### src/rtl/pipeline_hazard_ctrl_if.sv
`default_nettype none
// ============================================================================
// pipeline_hazard_ctrl_if : hazard/match inputs and stall/flush/forward outputs
// Rev 1.0
// ============================================================================
interface pipeline_hazard_ctrl_if #(
    parameter int CNT_W = 16
);
    logic             Match_1E_M;
    logic             Match_1E_W;
    logic             Match_2E_M;
    logic             Match_2E_W;
    logic             Match_12D_E;
    logic             RegWriteM;
    logic             RegWriteW;
    logic             MemtoRegE;
    logic             PCSrcD;
    logic             PCSrcE;
    logic             PCSrcM;
    logic             PCSrcW;
    logic             BranchTakenE;
    logic             MemReqM;
    logic             MemReady;
    logic [1:0]       ForwardAE;
    logic [1:0]       ForwardBE;
    logic             StallF;
    logic             StallD;
    logic             FlushD;
    logic             FlushE;
    logic             EnM;
    logic             EnW;
    logic             MemFault;
    logic [CNT_W-1:0] StallCount;

    // master = pipeline datapath side, slave = hazard controller
    modport master (
        output Match_1E_M, Match_1E_W, Match_2E_M, Match_2E_W, Match_12D_E,
               RegWriteM, RegWriteW, MemtoRegE,
               PCSrcD, PCSrcE, PCSrcM, PCSrcW, BranchTakenE, MemReqM, MemReady,
        input  ForwardAE, ForwardBE, StallF, StallD, FlushD, FlushE,
               EnM, EnW, MemFault, StallCount
    );

    modport slave (
        input  Match_1E_M, Match_1E_W, Match_2E_M, Match_2E_W, Match_12D_E,
               RegWriteM, RegWriteW, MemtoRegE,
               PCSrcD, PCSrcE, PCSrcM, PCSrcW, BranchTakenE, MemReqM, MemReady,
        output ForwardAE, ForwardBE, StallF, StallD, FlushD, FlushE,
               EnM, EnW, MemFault, StallCount
    );
endinterface
`default_nettype wire

### src/rtl/pipeline_hazard_ctrl.sv
`default_nettype none
// ============================================================================
// pipeline_hazard_ctrl : 5-stage hazard, forwarding and memory-freeze control
// Rev 1.0
// ============================================================================
module pipeline_hazard_ctrl #(
    parameter int MEM_TIMEOUT = 16,
    parameter int CNT_W       = 16
) (
    input  wire logic             clk,
    input  wire logic             reset,
    pipeline_hazard_ctrl_if.slave hz
);
    typedef enum logic [1:0] {
        ST_RUN   = 2'd0,
        ST_MWAIT = 2'd1,
        ST_FAULT = 2'd2
    } state_t;

    localparam logic [15:0]      c_WAIT_LAST = 16'(MEM_TIMEOUT - 1);
    localparam logic [CNT_W-1:0] c_CNT_MAX   = '1;

    state_t           state_q;
    logic [15:0]      wait_q;
    logic [CNT_W-1:0] stall_cnt_q;

    logic [1:0] w_fwd_a;
    logic [1:0] w_fwd_b;
    logic       w_ldr;
    logic       w_pcwp;
    logic       w_freeze;
    logic       w_stall_f;
    logic       w_stall_d;
    logic       w_flush_d;
    logic       w_flush_e;
    logic       w_en;

    always_comb begin
        w_fwd_a = 2'b00;
        if (hz.Match_1E_M && hz.RegWriteM)      w_fwd_a = 2'b10;
        else if (hz.Match_1E_W && hz.RegWriteW) w_fwd_a = 2'b01;

        w_fwd_b = 2'b00;
        if (hz.Match_2E_M && hz.RegWriteM)      w_fwd_b = 2'b10;
        else if (hz.Match_2E_W && hz.RegWriteW) w_fwd_b = 2'b01;

        w_ldr  = hz.Match_12D_E && hz.MemtoRegE;
        w_pcwp = hz.PCSrcD || hz.PCSrcE || hz.PCSrcM;

        // MemReady in MWAIT releases the freeze in the completing cycle itself
        w_freeze = (state_q == ST_FAULT) ||
                   (!hz.MemReady && ((state_q == ST_MWAIT) || hz.MemReqM));

        if (w_freeze) begin
            w_stall_f = 1'b1;
            w_stall_d = 1'b1;
            w_flush_d = 1'b0;
            w_flush_e = 1'b0;
            w_en      = 1'b0;
        end else begin
            w_stall_f = w_ldr || w_pcwp;
            w_stall_d = w_ldr;
            w_flush_d = w_pcwp || hz.PCSrcW || hz.BranchTakenE;
            w_flush_e = w_ldr || hz.BranchTakenE;
            w_en      = 1'b1;
        end
    end

    assign hz.ForwardAE  = w_fwd_a;
    assign hz.ForwardBE  = w_fwd_b;
    assign hz.StallF     = w_stall_f;
    assign hz.StallD     = w_stall_d;
    assign hz.FlushD     = w_flush_d;
    assign hz.FlushE     = w_flush_e;
    assign hz.EnM        = w_en;
    assign hz.EnW        = w_en;
    assign hz.MemFault   = (state_q == ST_FAULT);
    assign hz.StallCount = stall_cnt_q;

    always_ff @(posedge clk or negedge reset) begin
        if (!reset) begin
            state_q     <= ST_RUN;
            wait_q      <= 16'd0;
            stall_cnt_q <= '0;
        end else begin
            case (state_q)
                ST_RUN: begin
                    if (hz.MemReqM && !hz.MemReady) begin
                        state_q <= ST_MWAIT;
                        wait_q  <= 16'd1;
                    end
                end
                ST_MWAIT: begin
                    if (hz.MemReady)                state_q <= ST_RUN;
                    else if (wait_q == c_WAIT_LAST) state_q <= ST_FAULT;
                    else                            wait_q  <= wait_q + 16'd1;
                end
                ST_FAULT: state_q <= ST_FAULT;
                default:  state_q <= ST_FAULT;
            endcase

            if (w_stall_f && (stall_cnt_q != c_CNT_MAX))
                stall_cnt_q <= stall_cnt_q + 1'b1;
        end
    end
endmodule
`default_nettype wire

### src/flat_wrapper.sv
// flat-port wrapper written by rule: the top's interface ports become plain ports
module pipeline_hazard_ctrl_flat 
#(
    parameter int MEM_TIMEOUT = 16,
    parameter int CNT_W       = 16
)
  (clk, reset, hz_Match_1E_M, hz_Match_1E_W, hz_Match_2E_M, hz_Match_2E_W, hz_Match_12D_E, hz_RegWriteM, hz_RegWriteW, hz_MemtoRegE, hz_PCSrcD, hz_PCSrcE, hz_PCSrcM, hz_PCSrcW, hz_BranchTakenE, hz_MemReqM, hz_MemReady, hz_ForwardAE, hz_ForwardBE, hz_StallF, hz_StallD, hz_FlushD, hz_FlushE, hz_EnM, hz_EnW, hz_MemFault, hz_StallCount);
  pipeline_hazard_ctrl_if #(.CNT_W(CNT_W)) hz_i ();
  input  wire logic clk;
  input  wire logic reset;
  input wire logic [$bits(hz_i.Match_1E_M)-1:0] hz_Match_1E_M;
  input wire logic [$bits(hz_i.Match_1E_W)-1:0] hz_Match_1E_W;
  input wire logic [$bits(hz_i.Match_2E_M)-1:0] hz_Match_2E_M;
  input wire logic [$bits(hz_i.Match_2E_W)-1:0] hz_Match_2E_W;
  input wire logic [$bits(hz_i.Match_12D_E)-1:0] hz_Match_12D_E;
  input wire logic [$bits(hz_i.RegWriteM)-1:0] hz_RegWriteM;
  input wire logic [$bits(hz_i.RegWriteW)-1:0] hz_RegWriteW;
  input wire logic [$bits(hz_i.MemtoRegE)-1:0] hz_MemtoRegE;
  input wire logic [$bits(hz_i.PCSrcD)-1:0] hz_PCSrcD;
  input wire logic [$bits(hz_i.PCSrcE)-1:0] hz_PCSrcE;
  input wire logic [$bits(hz_i.PCSrcM)-1:0] hz_PCSrcM;
  input wire logic [$bits(hz_i.PCSrcW)-1:0] hz_PCSrcW;
  input wire logic [$bits(hz_i.BranchTakenE)-1:0] hz_BranchTakenE;
  input wire logic [$bits(hz_i.MemReqM)-1:0] hz_MemReqM;
  input wire logic [$bits(hz_i.MemReady)-1:0] hz_MemReady;
  output wire logic [$bits(hz_i.ForwardAE)-1:0] hz_ForwardAE;
  output wire logic [$bits(hz_i.ForwardBE)-1:0] hz_ForwardBE;
  output wire logic [$bits(hz_i.StallF)-1:0] hz_StallF;
  output wire logic [$bits(hz_i.StallD)-1:0] hz_StallD;
  output wire logic [$bits(hz_i.FlushD)-1:0] hz_FlushD;
  output wire logic [$bits(hz_i.FlushE)-1:0] hz_FlushE;
  output wire logic [$bits(hz_i.EnM)-1:0] hz_EnM;
  output wire logic [$bits(hz_i.EnW)-1:0] hz_EnW;
  output wire logic [$bits(hz_i.MemFault)-1:0] hz_MemFault;
  output wire logic [$bits(hz_i.StallCount)-1:0] hz_StallCount;
  assign hz_i.Match_1E_M = hz_Match_1E_M;
  assign hz_i.Match_1E_W = hz_Match_1E_W;
  assign hz_i.Match_2E_M = hz_Match_2E_M;
  assign hz_i.Match_2E_W = hz_Match_2E_W;
  assign hz_i.Match_12D_E = hz_Match_12D_E;
  assign hz_i.RegWriteM = hz_RegWriteM;
  assign hz_i.RegWriteW = hz_RegWriteW;
  assign hz_i.MemtoRegE = hz_MemtoRegE;
  assign hz_i.PCSrcD = hz_PCSrcD;
  assign hz_i.PCSrcE = hz_PCSrcE;
  assign hz_i.PCSrcM = hz_PCSrcM;
  assign hz_i.PCSrcW = hz_PCSrcW;
  assign hz_i.BranchTakenE = hz_BranchTakenE;
  assign hz_i.MemReqM = hz_MemReqM;
  assign hz_i.MemReady = hz_MemReady;
  assign hz_ForwardAE = hz_i.ForwardAE;
  assign hz_ForwardBE = hz_i.ForwardBE;
  assign hz_StallF = hz_i.StallF;
  assign hz_StallD = hz_i.StallD;
  assign hz_FlushD = hz_i.FlushD;
  assign hz_FlushE = hz_i.FlushE;
  assign hz_EnM = hz_i.EnM;
  assign hz_EnW = hz_i.EnW;
  assign hz_MemFault = hz_i.MemFault;
  assign hz_StallCount = hz_i.StallCount;
  pipeline_hazard_ctrl #(.MEM_TIMEOUT(MEM_TIMEOUT), .CNT_W(CNT_W)) u_core (.clk(clk), .reset(reset), .hz(hz_i));
endmodule
### config.mk
export PLATFORM = ihp-sg13g2
export DESIGN_NAME = pipeline_hazard_ctrl_flat
export DESIGN_NICKNAME = d
export VERILOG_FILES = /design/src/rtl/pipeline_hazard_ctrl_if.sv /design/src/rtl/pipeline_hazard_ctrl.sv /design/src/flat_wrapper.sv
export SDC_FILE = /design/constraint.sdc
export NUM_CORES = 1
export LEC_CHECK = 0
export ABC_AREA = 1
export CORE_MARGIN = 20
export CORE_UTILIZATION = 60
export CTS_CLUSTER_DIAMETER = 200
export DETAILED_ROUTE_END_ITERATION = 6
export DONT_BUFFER_PORTS = 1
export GPL_ROUTABILITY_DRIVEN = 1
export PLACE_DENSITY = 0.79
export SLEW_MARGIN = 0
export SYNTH_ARGS = -nofsm -noshare
export SYNTH_HDL_FRONTEND = slang
export SYNTH_SLANG_ARGS = --single-unit
### constraint.sdc
create_clock -name clk -period 2.4 [get_ports clk]
set_input_delay 0.12 -clock clk [delete_from_list [all_inputs] [get_ports clk]]
set_output_delay 0.12 -clock clk [all_outputs]
set_load 0.05 [all_outputs]
==> results of run 1 <==
## cell type report
| type | instances | area (µm²) |
|---|---|---|
| Clock buffer | 9 | 130.6 |
| Clock inverter | 6 | 32.66 |
| Fill cell | 250 | 1725 |
| Inverter | 30 | 163.3 |
| Multi-Input combinational cell | 155 | 1442 |
| Sequential cell | 34 | 1666 |
| Timing Repair Buffer | 21 | 183.3 |
## power breakdown
part	internal, µW	switching, µW
clock network	145	134
registers	883	39.3
logic	109	274
## synthesized netlist by cell type
cell type,instances
sg13g2_nand2_1,43
sg13g2_buf_1,4
sg13g2_xnor2_1,10
sg13g2_buf_8,1
sg13g2_and3_1,4
sg13g2_nor3_2,3
sg13g2_xor2_1,3
sg13g2_nand3_1,21
sg13g2_nand4_1,3
sg13g2_nand2b_1,1
sg13g2_nor3_1,14
sg13g2_nor4_1,5
sg13g2_and2_1,2
sg13g2_nor2_1,18
sg13g2_nand2_2,3
sg13g2_a21oi_1,8
sg13g2_dfrbpq_1,34
sg13g2_o21ai_1,7
sg13g2_a21o_1,1
sg13g2_buf_2,1
sg13g2_inv_1,30
sg13g2_a221oi_1,3
sg13g2_nor2b_1,6
sg13g2_buf_4,2
## final timing paths
check | cells after the start | slack (ps) | endpoint | from
worst max-delay path | 11 | 310 | u_core.hz.StallCount[8]$_DFFE_PN0P_ | u_core.hz.StallCount[1]$_DFFE_PN0P_
worst min-delay path | 3 | 60 | u_core.state_q[1]$_DFFE_PN0P_ | hz_MemReady
worst max register to register | 11 | 310 | u_core.hz.StallCount[8]$_DFFE_PN0P_ | u_core.hz.StallCount[1]$_DFFE_PN0P_
worst min register to register | 2 | 290 | u_core.wait_q[1]$_DFFE_PN0P_ | u_core.wait_q[1]$_DFFE_PN0P_
max in group asynchronous | 1 | 1240 | u_core.hz.StallCount[10]$_DFFE_PN0P_ | reset
min in group asynchronous | 1 | 360 | u_core.wait_q[7]$_DFFE_PN0P_ | reset
## stage by stage
step | instance area (µm²) | hold slack (ps) | std cells | total power [µW] | worst slack [ps]
floorplan | 3362 | 217.0 | 227 | 1223 | 561.4
global placement | 3406 | 238.4 | 237 | 1293 | 540.3
detailed placement | 3406 | 234.5 | 237 | 1307 | 345.1
CTS | 3602 | 2.480 | 254 | 1590 | 326.7
global route | 3618 | 46.33 | 255 | 1664 | 114.1
finish | 3618 | 61.93 | 255 | 1584 | 310.1
## per-layer routing
layer | track usage (%) | wire (µm)
Metal2 | 19.25 | 3444
Metal3 | 9.498 | 2378
Metal4 | 0 | 204
Metal5 | 0 | 0
## worst max-delay path, stage by stage (launching register included)
cell	delay, ps
sg13g2_dfrbpq_1	200
sg13g2_nand2_2	90
sg13g2_nor3_2	140
sg13g2_nand4_1	250
sg13g2_nor3_2	180
sg13g2_nand3_1	230
sg13g2_nor3_2	150
sg13g2_nand3_1	290
sg13g2_nand2_2	130
sg13g2_buf_1	190
sg13g2_nand2_1	80
sg13g2_nand2_1	40
## kinds of logic after synthesis
family | count (synthesis)
and+or+nand+nor | 123
buffers and inverters | 38
DFF | 34
AOI/OAI and AO/OA | 19
xor gates and xnor gates | 13
## sequential cells by signal, indices dropped and copies added (netlist names)
signal	flops
u_core.hz.StallCount	16
u_core.state_q	2
u_core.wait_q	16
==> flow_results.org, run 1 <==
** STA
- Hold violation count in the final report :: 0
- Sum Neg Setup Slack :: 0 ps
- FMAX :: 0.4785 GHz
- At the pin with the least slew margin, the transition time is 848.4 ps.
- Setup repair after global routing left no endpoint under its margin.
- Final period utilization :: 87.08%
- Setup violations remaining at the end of the flow were counted as 0.
- Number of max-fanout violations in the final report :: 1
- Largest clock skew in the final design :: 2.216 ps
- For the finished layout, the period the worst path requires is 2090 ps.
- Final Max Tran Viols :: 0
- Measured against its own limit, the worst slew margin works out to 66.16%.

** CTS
- The number of setup buffers added after CTS is 0.
- After clock tree synthesis, the clock-pin slew on the worst setup and hold paths is 40 ps.
- The H-tree generated during clock tree synthesis spans 3 levels.
- Clock buffers created by TritonCTS :: 9
- After clock tree synthesis, the repair step resized 0 gates.
- Hold bufs inserted after CTS :: 2
- For the worst-skew pair, the clock arrives at the later sink with an insertion delay of 220 ps.
- Buffer levels on the longest clock path :: 2
- Cell chosen for the clock root :: sg13g2_buf_4
- TritonCTS built the clock tree.
- Total number of clock tree sinks :: 34

** Min path
- The path class of the tightest hold or removal check is in2reg.

** Place
- Port Buffers :: 0
- After legalization and detailed placement, the total HPWL measured 4674 µm.
- Last weighted congestion value of the routability-driven placer :: 0.4571

** Synthesis
- Netlist area before placement :: 3362 µm²
- In this run, synthesis produced a sequential element count of 34.
- Cell types with the largest area share after synthesis :: sg13g2_dfrbpq_1, sg13g2_nand2_1, sg13g2_nand3_1
- sg13g2_dfrbpq_1 takes more of the synthesized area than any other cell.
- Xor/xnor cell area share of the yosys netlist :: 5.613%
- Distinct cell type count of the synthesized netlist :: 24
- Share of cell area taken by muxes after synthesis :: 0%
- Total nets after synthesis :: 244
- The share of synthesized area in the top cell type comes to 49.54%.
- Largest family of logic cells by synthesized area :: simple AND/OR/NAND/NOR gates
- Instance count of the mapped netlist :: 227
- Sequential elements use 49.54% of the synthesized area.
- Mean instance size in the synthesized netlist :: 14.81 µm²
- Area fraction in and, or, nand and nor cells after synthesis :: 31.57%
- Summing the areas of all compound-gate instances in the mapped netlist gives 5.720% of the synthesized area.
- Yosys warns :: 1

** Global route
- Pin count of the biggest net entering global routing :: 34
- Global routing used 6.876% of the available tracks across all layers.
- Number of global-route vias before repair :: 1,519
- The first global-routing pass estimated 9727 µm of wire.
- Aggregate global routing overflow :: 0
- Initial antenna violation count :: 0

** Route
- Using the TritonRoute via totals, the vias-per-cell ratio works out to 6.180.
- The count of nets left with antenna violations once routing finished came out at 0.
- DRC violations left :: 0
- The first detailed-routing pass took 4 iterations.
- For this block, the routed nets add up to 6027 µm of wire.
- Summing over every cut layer, the via total after detailed routing is 1,576.
- After the first detailed-routing iteration, the DRC count stood at 90.
- Routed wire per std cell :: 23.64 µm

** Pwr
- Power spread over the standard cell area amounts to 437.8 nW/µm².
- Pleak :: 0.1277 µW
- Peak supply drop :: 3.905 mV

** Finish
- Most frequent cells in the layout :: sg13g2_nand2_1, sg13g2_inv_1, sg13g2_dfrbpq_1
- In the final design database the tool counted 268 nets.
- The area growth from synthesis to layout is 7.609%.
- Leaving out fill and tap cells, the most frequent cell in the layout is sg13g2_nand2_1.
- The repair_antennas step left the layout with diodes totalling 0.
- Share of the core filled with cells in the final layout :: 67.71%
- Fraction of final layout cells with drive strength greater than 1 :: 6.667%

** Critical path
- Startpoint kind of the worst setup timing path :: flop
- By startpoint and endpoint, the worst setup path is classified as reg2reg.
- Arrival time at the worst endpoint :: 2190 ps
- In this run the worst path has a maximum fanout of 8.
- STA classifies the critical path endpoint as a flop.
- WP data required :: 2500 ps

** Floorplanning
- The floorplan has 19 rows.
- Starting density of the core :: 62.92%
- 44 I/O pins were placed.
- Chip Height :: 114.9 µm
- The region available for standard cell placement spans 5343 µm².
- Number of well taps :: 0
- Die footprint :: 13,190 µm²
- The die is 114.9 µm wide.

** Status
- The final reports fail on max-fanout violations.
- The flow ran to the end, but the final reports show violations.

** Job
- Maxcap violations :: 0
Note: power is estimated with default switching activity, not from simulation.
==> inputs of run 2 (changes only) <==
--- a/config.mk
+++ b/config.mk
@@ -6,6 +6,7 @@
 export NUM_CORES = 1
 export LEC_CHECK = 0
 export ABC_AREA = 1
+export CORE_ASPECT_RATIO = 0.8
 export CORE_MARGIN = 20
 export CORE_UTILIZATION = 60
 export CTS_CLUSTER_DIAMETER = 200
==> flow_results.org, run 2 (same netlist as run 1, synthesis figures left out) <==
** CTS
- Cell chosen for the clock root :: sg13g2_buf_4
- Clock tree from TritonCTS :: done
- The H-tree level count was 3 (unchanged).
- Total number of clock tree sinks :: 34 (unchanged)
- Buffer levels on the longest clock path :: 2 (unchanged)
- Clock network latency to the later pin of the worst-skew pair :: 220 ps (about the same)
- The CTS buffer count came to 9 (unchanged).
- Post-CTS setup repair buffer count :: 0 (unchanged)
- Clock-pin slew of the registers on the worst-case setup and hold paths :: 40 ps (about the same)

** Global route
- The maximum number of pins on one net before global-route repair was 33 (-2.9%).
- Initial antenna violation count :: 0 (unchanged)
- First-pass GRT wire length :: 8870 µm (-8.8%)
- Total routing usage reported by global routing :: 6.116% (-0.76 points)
- Aggregate global routing overflow :: 0 (unchanged)
- The number of global-route vias before repair came to 1,529 (+0.66%).

** Pwr
- Power share of the clock group :: 18.0% (+0.4 points)
- Power per standard cell area :: 436.6 nW/µm² (-0.29%)
- Comb power frac :: 22.5% (-1.7 points)
- Fraction of power spent switching nets :: 28.06% (-0.18 points)
- Total Power :: 1575 µW (-0.54%)
- The worst-case vdd ir drop is 3.905 mV (about the same).
- Internal power :: 1133 µW (-0.29%)
- Psw :: 442.0 µW (-1.2%)
- The sequential share of power came to 59.6% (+1.4 points).
- Pleak :: 0.1271 µW (-0.47%)

** Route
- DRC violations left :: 0 (unchanged)
- Detailed-router iteration count before antenna repair :: 4 (unchanged)
- Via count :: 1,504 (-4.6%)
- The number of nets with antenna violations after detailed routing came to 0 (unchanged).
- Routed wire per std cell :: 21.76 µm (-7.9%)
- Starting DRT DRC Count :: 49 (-46%)
- The Metal2 wire length came to 2617 µm (-24%).
- The routed via count divided by cell count came to 5.921 (-4.2%).
- Detail Route Metal4 WL :: 84 µm (-59%)
- The total Metal3 wirelength after detailed routing came to 2824 µm (+19%).
- The final wirelength is 5527 µm (-8.3%).

** Floorplanning
- The die width is 123.7 µm (+7.7%).
- Chip Height :: 107.0 µm (-6.9%)
- Die footprint :: 13,230 µm² (+0.29%)
- Num ports :: 44 (unchanged)
- Starting density of the core :: 62.64% (-0.28 points)
- The number of tap cells inserted is 0 (unchanged).
- The floorplan row count came to 17 (-2).
- The area inside the core boundary was 5367 µm² (+0.44%).

** Status
- The checks that failed: max-fanout violations.
- Outcome :: finished with violations

** Critical path
- Critical path class :: reg2reg
- Arrival time at the worst endpoint :: 2130 ps (-60 ps)
- Startpoint kind of the worst setup timing path :: flop
- STA classifies the critical path endpoint as a flop.
- WP data required :: 2510 ps (about the same)
- The biggest fanout along the worst timing path was 8 (unchanged).

** STA
- Hold violation count in the final report :: 0 (unchanged)
- The final worst clock skew was 5.490 ps (+3.274 ps).
- The number of max-fanout violations in the final report is 1 (unchanged).
- The minimum period implied by the final worst setup slack is 2022 ps (-68.03 ps).
- The highest achievable clock rate was 0.4946 GHz (+3.4%).
- The final critical-path share of the clock period is 84.24% (-2.8 points).
- Final Max Tran Viols :: 0 (unchanged)
- The slew at the pin closest to its max-slew limit is 809.8 ps (-38.62 ps).
- Number of failing setup endpoints in the final timing report :: 0 (unchanged)
- The normalized max-slew margin is 67.70% (+1.5 points).
- Setup repair after global routing left no endpoint under its margin.
- Sum Neg Setup Slack :: 0 ps (unchanged)

** Finish
- Area growth from synthesis to layout :: 7.339%
- Fraction of final layout cells with drive strength greater than 1 :: 6.299% (-0.37 points)
- Most common library cell in the layout ignoring fill and taps :: sg13g2_nand2_1
- The number of inserted diodes was 0 (unchanged).
- Nets@finish :: 267 (-0.37%)
- In the layout the commonest cells are sg13g2_nand2_1, sg13g2_inv_1, sg13g2_dfrbpq_1.

** Place
- HPWL reported at the end of detailed placement :: 4254 µm (-9.0%)
- The count of buffers from port buffering was 0 (unchanged).
- Last weighted congestion value of the routability-driven placer :: 0.5769 (+26%)

** Min path
- Worst hold path type :: in2reg

** Job
- Maxcap violations :: 0 (unchanged)
## run 2: cell types whose count changed in the layout (fill, tap and decap cells not counted), sizes merged
cell | previous run | this run
buf | 27 | 26
## run 2: repair_timing
item	CTS	global route
hold endpoints to repair	3	30
gates resized for setup	0	0
hold buffers	2	1
## run 2: path summary, 6_finish.rpt
| check | from | end | slack, ps | cells after the start |
|---|---|---|---|---|
| setup / recovery | u_core.hz.StallCount[5]$_DFFE_PN0P_ | u_core.hz.StallCount[7]$_DFFE_PN0P_ | 380 | 9 |
| hold reg to reg | u_core.wait_q[1]$_DFFE_PN0P_ | u_core.wait_q[1]$_DFFE_PN0P_ | 290 | 2 |
| min in group asynchronous | reset | u_core.hz.StallCount[13]$_DFFE_PN0P_ | 370 | 1 |
| setup reg to reg | u_core.hz.StallCount[5]$_DFFE_PN0P_ | u_core.hz.StallCount[7]$_DFFE_PN0P_ | 380 | 9 |
| hold / removal | hz_MemReady | u_core.state_q[1]$_DFFE_PN0P_ | 70 | 3 |
| max in group asynchronous | reset | u_core.wait_q[1]$_DFFE_PN0P_ | 1270 | 1 |
## run 2: routing by layer
| layer | GRT usage [%] | part of all wire [%] |
|---|---|---|
| Metal4 | 0.03745 | 1.5 |
| Metal2 | 13.78 | 47 |
| Metal3 | 11.03 | 51 |
| Metal5 | 0 | 0 |
## run 2: per-stage QoR
step                      hold WS [ps]  util (%)  setup WS (ps)  instance area [µm²]  std cells
after floorplan                  217.0         -          561.4                 3362        227
after global placement           229.8     63.29          484.3                 3397        236
after detailed placement         231.0     63.29          355.2                 3397        236
after CTS                       0.4499     66.94          355.4                 3593        253
after global routing             51.56     67.24          122.2                 3609        254
final                            68.03     67.24          378.2                 3609        254
## run 2: area by class of cell
type	count	area (µm²)
Timing Repair Buffer	20	174.2
Clock buffer	9	130.6
Sequential cell	34	1666
Clock inverter	6	32.66
Multi-Input combinational cell	155	1442
Inverter	30	163.3
Fill cell	263	1758
## run 2: power groups by stage
stage / logic, µW / clock network [µW] / registers [µW]
finish: 354 / 283 / 938
global placement: 341 / 0 / 946
CTS: 352 / 287 / 940
detailed placement: 348 / 0 / 948
floorplan: 201 / 0 / 1020
global route: 388 / 308 / 944
## run 2: worst max-delay path, stage by stage (launching register included)
cell and delay [ps]:
sg13g2_dfrbpq_1 370, sg13g2_nand4_1 310, sg13g2_nor3_2 170, sg13g2_nand3_1 190, sg13g2_nor3_2 140, sg13g2_nand3_1 290, sg13g2_nand2_2 120, sg13g2_buf_1 200
sg13g2_nand2_1 80, sg13g2_nand2_1 40
==> inputs of run 3 (changes only) <==
==> constraint.sdc (replaced) <==
create_clock -name clk -period 1.9 [get_ports clk]
set_input_delay 0.095 -clock clk [delete_from_list [all_inputs] [get_ports clk]]
set_output_delay 0.095 -clock clk [all_outputs]
set_load 0.05 [all_outputs]
==> flow_results.org, run 3 (same netlist as run 1, synthesis figures left out) <==
** Route
- The number of DRC violations after detailed routing came to 0 (unchanged).
- Via count :: 1,616 (+7.4%)
- The final wirelength was 5950 µm (+7.7%).
- Routed wire per std cell :: 22.20 µm (+2.0%)
- Detailed-router iteration count before antenna repair :: 4 (unchanged)
- Detail Route Metal4 WL :: 78 µm (-7.1%)
- The routed via count divided by cell count was 6.030 (+1.8%).
- The first-iteration detailed-routing DRC count came to 81 (+65%).
- The Metal2 wire length is 2899 µm (+11%).
- Count of nets left with antenna violations after detail routing :: 0 (unchanged)
- Wire length on Metal3 :: 2972 µm (+5.2%)

** CTS
- Clock tree synthesis selected as its root buffer the cell sg13g2_buf_4.
- TritonCTS built the clock tree.
- Clock buffers created by TritonCTS :: 9 (unchanged)
- Clock-pin slew of the registers on the worst-case setup and hold paths :: 40 ps (about the same)
- Clock network latency to the later pin of the worst-skew pair :: 220 ps (about the same)
- The maximum count of clock buffers along a single path was 2 (unchanged).
- H-tree depth :: 3 (unchanged)
- Total number of clock tree sinks :: 34 (unchanged)

** Min path
- In this run the most critical hold path is launched from hz_MemReady.
- Worst hold path type :: in2reg

** Critical path
- In this run the critical register-to-register path is captured at u_core.hz.StallCount[1]$_DFFE_PN0P_.
- Highest-delay cell along the critical path :: sg13g2_dfrbpq_1
- The worst setup path is launched from a flop.
- The largest incremental delay on the critical path is 190 ps (-180 ps).
- Tracing the worst setup path back leads to its startpoint at u_core.hz.StallCount[1]$_DFFE_PN0P_.
- Kind of end point of the critical path :: flop
- In this run the critical register-to-register path is launched from u_core.hz.StallCount[1]$_DFFE_PN0P_.
- The setup path with the least slack is of type reg2reg.
- Maximum net fanout on the critical path :: 8 (unchanged)
- The critical path required time came to 2000 ps (-510 ps).
- Worst reg-to-reg setup slack :: 150 ps (-220 ps)
- The data arrival time at the worst-slack endpoint is 1850 ps (-280 ps).
- Cell type with the highest occurrence count on the critical path :: sg13g2_nor3_2
- The cell count of the worst reg-to-reg path was 12 (+3).
- The critical path goes through nand2_2, nor3_2, nand4_1, nor3_2, nand3_1, nor3_2, nand3_1, buf_4, nand2_2, buf_2, nand2_1, nand2_1.
- Following the worst setup path forward leads to its endpoint at u_core.hz.StallCount[1]$_DFFE_PN0P_.

** Finish
- Area growth from synthesis to layout :: 11.28%
- The final net count was 281 (+5.2%).
- Ant. Diodes :: 0 (unchanged)
- The fraction of layout cells with a size suffix above 1 is 7.836% (+1.5 points).
- Most frequent cells in the layout :: sg13g2_nand2_1, sg13g2_inv_1, sg13g2_dfrbpq_1
- Leaving out fill and tap cells, the most frequent cell in the layout is sg13g2_nand2_1.
- The layout filler cell count came to 262 (-0.38%).

** STA
- Sum Neg Setup Slack :: 0 ps (unchanged)
- The worst-case hold slack is 48.81 ps (-19.22 ps).
- The final critical-path setup slack is 154.6 ps (-223.6 ps).
- The highest achievable clock rate is 0.5729 GHz (+16%).
- Worst slew margin relative to its limit :: 81.75% (+14 points)
- The minimum period implied by the final worst setup slack came to 1745 ps (-276.4 ps).
- Setup repair after global routing left no endpoint under its margin.
- Slew @ Worst Pin :: 457.5 ps (-352.2 ps)
- Final Max Tran Viols :: 0 (unchanged)
- Number of max-fanout violations in the final report :: 0 (-1)
- The count of final setup violators is 0 (unchanged).
- The final critical-path share of the clock period is 91.86% (+7.6 points).
- The number of endpoints with negative hold slack in the final report was 0 (unchanged).
- The final worst clock skew came to 4.789 ps (-0.7006 ps).

** Floorplanning
- Die footprint :: 13,230 µm² (unchanged)
- The die width was 123.7 µm (unchanged).
- Chip Height :: 107.0 µm (unchanged)
- Starting density of the core :: 62.64% (unchanged)
- Site Rows :: 17 (unchanged)
- Core region area :: 5367 µm² (unchanged)
- The number of primary I/O pins was 44 (unchanged).
- Number of well taps :: 0 (unchanged)

** Global route
- First-pass GRT wire length :: 9374 µm (+5.7%)
- The number of global-route vias before repair was 1,602 (+4.8%).
- Total routing usage reported by global routing :: 6.319% (+0.20 points)
- Initial antenna violation count :: 0 (unchanged)
- The remaining global-route overflow was 0 (unchanged).
- Pin count of the biggest net entering global routing :: 35 (+6.1%)

** Pwr
- The leakage power figure came to 0.1194 µW (-6.0%).
- The power density of the placed cells is 538.8 nW/µm² (+23%).
- Peak supply drop :: 2.978 mV (-24%)
- The sum of internal, switching and leakage power was 2016 µW (+28%).

** Status
- Outcome :: complete, no violations

** Job
- The number of max-cap violations came to 0 (unchanged).

** Place
- The routability congestion estimate came to 0.5695 (-1.3%).
- HPWL reported at the end of detailed placement :: 4508 µm (+6.0%)
- The worst slack at placement came to 0.03686 ps (-355.1 ps).
- The count of buffers from port buffering is 0 (unchanged).
run 3: changes by cell type in the layout (fill, tap and decap cells not counted):
cell and change:
sg13g2_buf_1 +11, sg13g2_buf_8 +2, sg13g2_buf_4 +2, sg13g2_buf_2 +1, sg13g2_dlygate4sd3_1 -2
run 3: worst min-delay path by stage:
stage / end / cells after the start
after CTS: u_core.state_q[1]$_DFFE_PN0P_ / 3
after detailed placement: u_core.hz.StallCount[10]$_DFFE_PN0P_ / 0
after floorplan: u_core.hz.StallCount[0]$_DFFE_PN0P_ / 0
after global routing: u_core.state_q[1]$_DFFE_PN0P_ / 3
final: u_core.state_q[1]$_DFFE_PN0P_ / 3
after global placement: u_core.hz.StallCount[10]$_DFFE_PN0P_ / 0
run 3: repair_timing:
| item | 4_1_cts | 5_1_grt |
|---|---|---|
| endpoints found under the hold margin | 34 | 0 |
| setup buffers | 1 | 2 |
| pin swaps | 1 | 3 |
| gates cloned | 0 | 0 |
| setup endpoints to repair | 8 | 8 |
| hold buffers | 1 | 0 |
| resized for setup | 0 | 1 |
run 3: stage by stage:
stage	instances	util [%]	cell area, µm²
after floorplan	227	-	3362
after global placement	244	65.11	3495
after detailed placement	244	65.11	3495
after CTS	261	68.59	3681
after global routing	268	69.71	3741
final	268	69.71	3741
run 3: power breakdown:
group | internal [µW] | switching, µW | total [µW]
logic | 154 | 358 | 512
registers | 1120 | 37.2 | 1150
clock network | 183 | 169 | 352
total | 1450 | 564 | 2020
run 3: area by class of cell:
cell class / count / area [µm²] / area share, %
clock buffer: 9 / 130.6 / 3.492
clock inverter: 6 / 32.66 / 0.8729
inverter: 30 / 163.3 / 4.365
multi-input combinational: 155 / 1442 / 38.55
sequential: 34 / 1666 / 44.52
timing repair buffer: 34 / 306.6 / 8.196
run 3: worst max-delay path, delay by kind of cell, from the launching register on:
family	cells	cell delay (ps)
AND/OR/NAND/NOR	10	1150
buffers and inverters	2	270
flip-flops	1	190
run 3: metal layers:
metal	vias up	track usage, %	share of wire (%)
Metal3	27	10.82	50
Metal2	738	15.09	49
Metal1	851	-	-
Metal4	0	0	1.3
Metal5	-	0	0
